### config.mk
export PLATFORM = ihp-sg13g2
export DESIGN_NAME = registerfile_sb_flat
export DESIGN_NICKNAME = d
export VERILOG_FILES = /design/src/rtl/registerfile_sb_if.sv /design/src/rtl/registerfile_sb.sv /design/src/flat_wrapper.sv
export SDC_FILE = /design/constraint.sdc
export NUM_CORES = 2
export LEC_CHECK = 0
export BUFFER_PORTS_ARGS = -buffer_cell sg13g2_buf_2
export CORE_UTILIZATION = 50
export DETAILED_ROUTE_END_ITERATION = 8
export PLACE_DENSITY = 0.68
export SYNTH_ARGS = -nofsm -noshare
export SYNTH_HDL_FRONTEND = slang
export SYNTH_SLANG_ARGS = --single-unit
### constraint.sdc
create_clock -name Clk -period 2.56 [get_ports Clk]
set_input_delay 0 -clock Clk [delete_from_list [all_inputs] [get_ports Clk]]
set_output_delay 0 -clock Clk [all_outputs]
set_load 0.02 [all_outputs]
### src/rtl/registerfile_sb_if.sv
// Register file bus: writeback, two read ports, issue marking and the Clear control.
interface registerfile_sb_if #(
    parameter int XLEN = 32,
    parameter int AW   = 5
);
    logic            Load;
    logic [AW-1:0]   addrD;
    logic [XLEN-1:0] D;
    logic [AW-1:0]   addrA;
    logic [AW-1:0]   addrB;
    logic [XLEN-1:0] dataA;
    logic [XLEN-1:0] dataB;
    logic            Issue;
    logic [AW-1:0]   addrI;
    logic            busyA;
    logic            busyB;
    logic            Clear;
    logic            ClearBusy;

    modport master (
        output Load, addrD, D, addrA, addrB, Issue, addrI, Clear,
        input  dataA, dataB, busyA, busyB, ClearBusy
    );

    modport slave (
        input  Load, addrD, D, addrA, addrB, Issue, addrI, Clear,
        output dataA, dataB, busyA, busyB, ClearBusy
    );
endinterface

### src/rtl/registerfile_sb.sv
// 2-read/1-write register file with pending scoreboard and sequential Clear engine.
//
//   state | meaning
//   ------+---------------------------------------------------------------
//   IDLE  | normal operation: writes, issues, bypass enabled
//   CLEAR | zero-filling entry clr_cnt each cycle; Load/Issue/Clear ignored
module registerfile_sb #(
    parameter int XLEN     = 32,
    parameter int AW       = 5,
    parameter int ZERO_REG = 1,
    parameter int BYPASS   = 1
) (
    input logic               Clk,
    input logic               Reset_n,
    registerfile_sb_if.slave  bus
);
    localparam int NREG = 2**AW;

    typedef enum logic {IDLE, CLEAR} state_t;

    state_t          state;
    logic            clear_busy_q;
    logic [AW-1:0]   clr_cnt;
    logic [XLEN-1:0] regs [NREG];
    logic [NREG-1:0] pending;

    logic            wr_en;
    logic            iss_en;
    logic            byp_a;
    logic            byp_b;
    logic [XLEN-1:0] data_a;
    logic [XLEN-1:0] data_b;
    logic            busy_a;
    logic            busy_b;

    // Register 0 swallows writes and issues when it is hardwired to zero.
    assign wr_en  = (state == IDLE) && bus.Load &&
                    !((ZERO_REG != 0) && (bus.addrD == '0));
    assign iss_en = (state == IDLE) && bus.Issue &&
                    !((ZERO_REG != 0) && (bus.addrI == '0));

    // Clear sequencer; ClearBusy is registered alongside the state so it tracks CLEAR exactly.
    always_ff @(posedge Clk or negedge Reset_n) begin
        if (!Reset_n) begin
            state        <= IDLE;
            clr_cnt      <= '0;
            clear_busy_q <= 1'b0;
        end else begin
            case (state)
                IDLE: begin
                    if (bus.Clear) begin
                        state        <= CLEAR;
                        clr_cnt      <= '0;
                        clear_busy_q <= 1'b1;
                    end
                end
                CLEAR: begin
                    if (clr_cnt == AW'(NREG - 1)) begin
                        state        <= IDLE;
                        clear_busy_q <= 1'b0;
                    end
                    clr_cnt <= clr_cnt + AW'(1);
                end
                default: begin
                    state        <= IDLE;
                    clear_busy_q <= 1'b0;
                end
            endcase
        end
    end

    // Data array: writeback in IDLE, one entry zeroed per cycle in CLEAR.
    always_ff @(posedge Clk or negedge Reset_n) begin
        if (!Reset_n) begin
            for (int i = 0; i < NREG; i++) begin
                regs[i] <= '0;
            end
        end else if (state == CLEAR) begin
            regs[clr_cnt] <= '0;
        end else if (wr_en) begin
            regs[bus.addrD] <= bus.D;
        end
    end

    // Scoreboard: writeback retires a pending bit, issue sets one; the set is
    // applied last so a same-cycle issue to the written address stays pending.
    always_ff @(posedge Clk or negedge Reset_n) begin
        if (!Reset_n) begin
            pending <= '0;
        end else if (state == CLEAR) begin
            pending[clr_cnt] <= 1'b0;
        end else begin
            if (wr_en) begin
                pending[bus.addrD] <= 1'b0;
            end
            if (iss_en) begin
                pending[bus.addrI] <= 1'b1;
            end
        end
    end

    // Read ports: zero register first, then same-cycle forwarding, then the array.
    always_comb begin
        byp_a  = (BYPASS != 0) && (state == IDLE) && bus.Load && (bus.addrD == bus.addrA);
        byp_b  = (BYPASS != 0) && (state == IDLE) && bus.Load && (bus.addrD == bus.addrB);
        data_a = regs[bus.addrA];
        busy_a = pending[bus.addrA];
        data_b = regs[bus.addrB];
        busy_b = pending[bus.addrB];
        if ((ZERO_REG != 0) && (bus.addrA == '0)) begin
            data_a = '0;
            busy_a = 1'b0;
        end else if (byp_a) begin
            data_a = bus.D;
            busy_a = 1'b0;
        end
        if ((ZERO_REG != 0) && (bus.addrB == '0)) begin
            data_b = '0;
            busy_b = 1'b0;
        end else if (byp_b) begin
            data_b = bus.D;
            busy_b = 1'b0;
        end
    end

    assign bus.dataA     = data_a;
    assign bus.dataB     = data_b;
    assign bus.busyA     = busy_a;
    assign bus.busyB     = busy_b;
    assign bus.ClearBusy = clear_busy_q;

endmodule

### src/flat_wrapper.sv
// flat-port wrapper written by rule: the top's interface ports become plain ports
module registerfile_sb_flat 
#(
    parameter int XLEN     = 32,
    parameter int AW       = 5,
    parameter int ZERO_REG = 1,
    parameter int BYPASS   = 1
)
  (Clk, Reset_n, bus_Load, bus_addrD, bus_D, bus_addrA, bus_addrB, bus_Issue, bus_addrI, bus_Clear, bus_dataA, bus_dataB, bus_busyA, bus_busyB, bus_ClearBusy);
  registerfile_sb_if #(.XLEN(XLEN), .AW(AW)) bus_i ();
  input logic Clk;
  input logic Reset_n;
  input wire logic [$bits(bus_i.Load)-1:0] bus_Load;
  input wire logic [$bits(bus_i.addrD)-1:0] bus_addrD;
  input wire logic [$bits(bus_i.D)-1:0] bus_D;
  input wire logic [$bits(bus_i.addrA)-1:0] bus_addrA;
  input wire logic [$bits(bus_i.addrB)-1:0] bus_addrB;
  input wire logic [$bits(bus_i.Issue)-1:0] bus_Issue;
  input wire logic [$bits(bus_i.addrI)-1:0] bus_addrI;
  input wire logic [$bits(bus_i.Clear)-1:0] bus_Clear;
  output wire logic [$bits(bus_i.dataA)-1:0] bus_dataA;
  output wire logic [$bits(bus_i.dataB)-1:0] bus_dataB;
  output wire logic [$bits(bus_i.busyA)-1:0] bus_busyA;
  output wire logic [$bits(bus_i.busyB)-1:0] bus_busyB;
  output wire logic [$bits(bus_i.ClearBusy)-1:0] bus_ClearBusy;
  assign bus_i.Load = bus_Load;
  assign bus_i.addrD = bus_addrD;
  assign bus_i.D = bus_D;
  assign bus_i.addrA = bus_addrA;
  assign bus_i.addrB = bus_addrB;
  assign bus_i.Issue = bus_Issue;
  assign bus_i.addrI = bus_addrI;
  assign bus_i.Clear = bus_Clear;
  assign bus_dataA = bus_i.dataA;
  assign bus_dataB = bus_i.dataB;
  assign bus_busyA = bus_i.busyA;
  assign bus_busyB = bus_i.busyB;
  assign bus_ClearBusy = bus_i.ClearBusy;
  registerfile_sb #(.XLEN(XLEN), .AW(AW), .ZERO_REG(ZERO_REG), .BYPASS(BYPASS)) u_core (.Clk(Clk), .Reset_n(Reset_n), .bus(bus_i));
endmodule
Yosys cells after proc, flatten, opt, wreduce, memory -nomap -nowiden --
Cells that the tools add are included.
Storage, ports and cells: register bits after elaboration 1063, latch bits 0, memory bits (writable) 0, bits in read-only memories 0, bits of input ports 57, memories 0
Operators by class: $add $sub $neg 1, multipliers 0, divide/modulo/power cells 0, order comparisons 14, equal/unequal tests 5, shifts and indexed selects 0, muxes and demuxes 43, bitwise operators 12, reductions and logical operators 19
Operator list (count):
- 1024-bit 2-to-1 mux | 2
- 1024-bit AND | 1
- 1024-bit bitwise mux | 1
- 1024-bit NOT | 1
- 32-bit 2-to-1 mux | 14
- 32-bit binary-select mux with 5-bit select | 2
- 32-bit demux with 5-bit select | 2
- 32-bit AND | 2
- 32-bit NOT | 2
- 32-bit bitwise OR | 1
- 5-bit by 6-bit < comparator with 1-bit output (second input constant) | 5
- 6-bit greater-or-equal comparator (second input constant) | 4
- 5-bit NOT with 6-bit output | 4
- 5-bit zero test | 4
- 1-bit demux with 5-bit select | 3
- 5-bit by 1-bit greater-or-equal comparator with 1-bit output (second input constant) | 3
- 1-bit 2-to-1 mux | 13
- 6-bit by 1-bit < comparator with 1-bit output (second input constant) | 2
- 1-bit logical AND | 11
- 1-bit binary-select mux with 5-bit select | 2
- 5-bit == test | 2
- 5-bit one-hot mux with 2 select lines | 1
- 5-bit by 1-bit adder with 5-bit output (second input constant) | 1
- 5-bit == test (second input constant) | 1
- 7 further kinds | 10

Logic depth before layout (Yosys ltp) --
depth after elaboration 11, gate-level depth with buffers 11, mapped depth without buffers 5

Worst setup path before layout --
No wires, ideal clock.
path kind register -> register, start register u_core.state, end register u_core.regs[34] (netlist bit), library setup time 0.130 ns, arrival time 1.055 ns, data required time 2.430 ns, path slack 1.375 ns, cell stages (with the launch flop) 10, buffers on the path 5, clock period less this slack 1.185 ns, cells stage by stage dfrbpq_1 > buf_16 > nand3b_1 > nor2_2 > buf_8 > buf_16 > nand4_1 > buf_4 > buf_16 > o21ai_1
On the way: word-level cells in the longest chain between the ends 4, elaborated cells between the ends (all ways) 5
Ends and longest elaborated chain:
- start, declared | line registerfile_sb.sv:21 | state_t state;
- start signal, assigned | line registerfile_sb.sv:45 | state <= IDLE;
- start signal, assigned | line registerfile_sb.sv:52 | state <= CLEAR;
- start signal, assigned | line registerfile_sb.sv:59 | state <= IDLE;
- 1-bit NOT | line registerfile_sb.sv:37 | assign wr_en = (state == IDLE) && bus.Load &&
- 1-bit logical AND (2 in a row) | line registerfile_sb.sv:37
- 2-bit nonzero test (no line)
- end signal, assigned by index | line registerfile_sb.sv:81 | regs[bus.addrD] <= bus.D;
- end, declared | line registerfile_sb.sv:24 | logic [XLEN-1:0] regs [NREG];
Several ways; a longest one is shown, not always the timed one. A chain may end at the register's enable or synchronous reset.

Final worst setup path --
start register u_core.state, end register u_core.regs[385] (netlist bit)
The elaborated chain is that of the path after synthesis.

==> flow_summary.toml <==
[status]
status = "finished, violations left"
violations = "max-fanout violations"

[pwr]
power_density_nw_per_um2 = 382.3
ir_drop_mv = 18.70
p_int_mw = 36.39
clkPwrFrac = 0.351
p_leak_nw = 6960
sequentialPowerShare = 0.528
pwr-share-comb = 0.121
switching_share = 0.2058
p_switching_mw = 9.432

[timing]
rsz0062_at_grt = "false"
setup_viol = 0
finalHoldViolCount = 0
clock.fmax_mhz = 441.8
skew_ns = 0.009962
maxSlewHeadroom = 0.5940
tightest_slew_ns = 1.018
fin_crit_ns = 2.263
fin_ws_ns = 0.2967
period_share = 0.8841
slew_violations = 0
drv_fanout = 1
hold_slack_ns = 0.1384
finalSetupTns_ns = 0

[detailed_routing]
dr.first_iter.drc_count = 5705
drc_errors = 0
routed_wl_um = 331900
first_pass_iters = 6
drt-vias-per-instance = 8.278
vias = 53100
wl_per_cell_um = 51.74
ant_nets = 0

[placed_design]
place_hpwl_um = 253100
portBuffers = 123
dp_worst_setup_slack_ns = 0.4290
gp_congestion = 0.5645

[clock_tree]
clk_pin_slew_ns = 0.03
hold_buffers = 45
clock_latency_ns = 0.43
cts_buffers = 182
postCtsSetupRepairBufs = 0
root_buffer = "buf_16"
cts_tree = "done"
cts_buffer_depth = 4
htreeDepth = 5
ctsResizeCount = 0
clock-sinks = 1063

[final_layout]
register_area_um2 = 52080
antennaDiodeCount = 0
final_core_util = 0.5492
fill_cells = 11280
nNetsFinal = 6468
layout_commonest_cell = "nand2_1"
layout_common_cells = "nand2_1, o21ai_1, dfrbpq_1, buf_1, mux4_1"
drive_gt1_frac = 0.08309
multi_input_area_um2 = 48430
areaGrowthSynthToFinish_pct = 8.607

[floorplanning]
rows = 123
io_pins = 124
dieHeight_um = 504.8
die_area_um2 = 254900
die_w_um = 504.8
coreArea_um2 = 218300
initial_core_util = 0.5057
nWellTaps = 0

[logic_synthesis]
synth.avg_cell_area_um2 = 19.60
syn_nets = 5689
synth_cells = 5632
synth_area_um2 = 110400
seq_area_frac_synth = 0.4719
ys_ff_latch = 1063
yosysUniqueCellTypes = 34
yosys_warnings = 1

[grt]
grtUsageTotal = 0.1623
grt_max_degree = 17
antenna_found_initial = 1
grt_pass1_wl_um = 461200
grt_pass1_vias = 50490
grt_remaining_overflow = 0

[setup_path]
path_max_fanout = 8
cp_cell_sequence = "buf_1 > nand2_2 > nor2_1 > a22oi_1 > buf_1 > nand2_1 > o21ai_1"
critPathMaxStageDelay_ns = 0.77
required_ns = 2.83
crit_top_cell = "buf_1"
crit_family = "compound AO/OA/AOI/OAI gates"
cp-end-kind = "register"
critPathArrivalTime_ns = 2.54
critPathKind = "register to register"
worst-path-buf-inv = 2
crit_path_start_kind = "register"
cp_slowest_cell = "a22oi_1"

[job]
drv_cap = 0

[hold_path]
worstHoldPathType = "input pin to async pin"
worst reg2reg max path, delay by kind of cell (launching register included):
family | cells | stage delay (ns)
DFF | 1 | 0.29
AOI/OAI and AO/OA | 2 | 0.82
buffers and inverters | 2 | 0.64
and+or+nand+nor | 3 | 0.36
flip-flops by register name (all words and copies together), names as in the netlist:
signal                count
u_core.state              1
u_core.bus.ClearBusy      1
u_core.clr_cnt            5
u_core.regs            1024
u_core.pending           32
Yosys cell counts (all sizes together):
cell type	n	area share
or2	5	0.00041
nor4	20	0.0021
nand2	1181	0.078
a221oi	40	0.0053
nor2	28	0.0019
xnor2	12	0.0016
buf	694	0.088
and3	20	0.0023
and2	48	0.0039
nand3b	6	0.00069
nand2b	68	0.0056
inv	25	0.0012
mux4	404	0.14
nand4	20	0.0020
dfrbpq	1063	0.47
and4	64	0.0084
mux2	272	0.045
nor3	16	0.0015
a21o	82	0.0094
a21oi	107	0.0088
o21ai	1073	0.088
a22oi	189	0.019
nand3	109	0.0090
or3	2	0.00023
nor2b	84	0.0069
metrics by stage:
stage                     total power [mW]  cells  cell area (um2)
after floorplan                      27.81   5632           110400
after global placement               29.56   6180           110600
after detailed placement             29.65   6182           110600
after CTS                            45.45   6415           119900
after global routing                 46.54   6415           119900
final                                45.82   6415           119900
power by group through the flow:
stage               Combinational [mW]  Clock [mW]  Sequential, mW
floorplan                         3.65           0            24.2
detailed placement                5.30           0            24.3
finish                            5.56        16.1            24.2
global route                      5.80        16.5            24.2
CTS                               5.38        15.9            24.2
global placement                  5.25           0            24.3
metal layers:
metal	global-route usage	up-vias	routed length, um
Metal1	-	23090	-
Metal2	0.3622	26060	139400
Metal3	0.2708	3748	154000
Metal4	0.02235	205	35210
Metal5	0.002895	-	3311
final timing paths:
kind | from | endpoint | slack [ns] | cells after the start
max in group asynchronous | Reset_n | u_core.regs[729] | 1.06 | 8
hold / removal | Reset_n | u_core.regs[405] | 0.14 | 2
setup reg to reg | u_core.state | u_core.regs[385] | 0.30 | 7
setup / recovery | u_core.state | u_core.regs[385] | 0.30 | 7
hold reg to reg | u_core.regs[1008] | u_core.regs[1008] | 0.29 | 1
min in group Clk | bus_addrD[1] | u_core.regs[93] | 0.14 | 5
cell type report:
| type | count | area share |
|---|---|---|
| multi-input cells | 3850 | 0.4040 |
| clock buffers | 187 | 0.07076 |
| inverters | 25 | 0.001150 |
| repair buffers | 1289 | 0.08962 |
| clock inverters | 1 | 0.00004541 |
| flip-flops and latches | 1063 | 0.4344 |
kinds of logic after synthesis:
family | after synthesis | share of synthesized area
buffers and inverters | 719 | 0.08942
DFF | 1063 | 0.4719
AOI/OAI and AO/OA | 1491 | 0.1303
xor gates and xnor gates | 12 | 0.001578
muxes | 676 | 0.1842
and+or+nand+nor | 1671 | 0.1227
No activity file was read; power rests on OpenSTA's default activity.
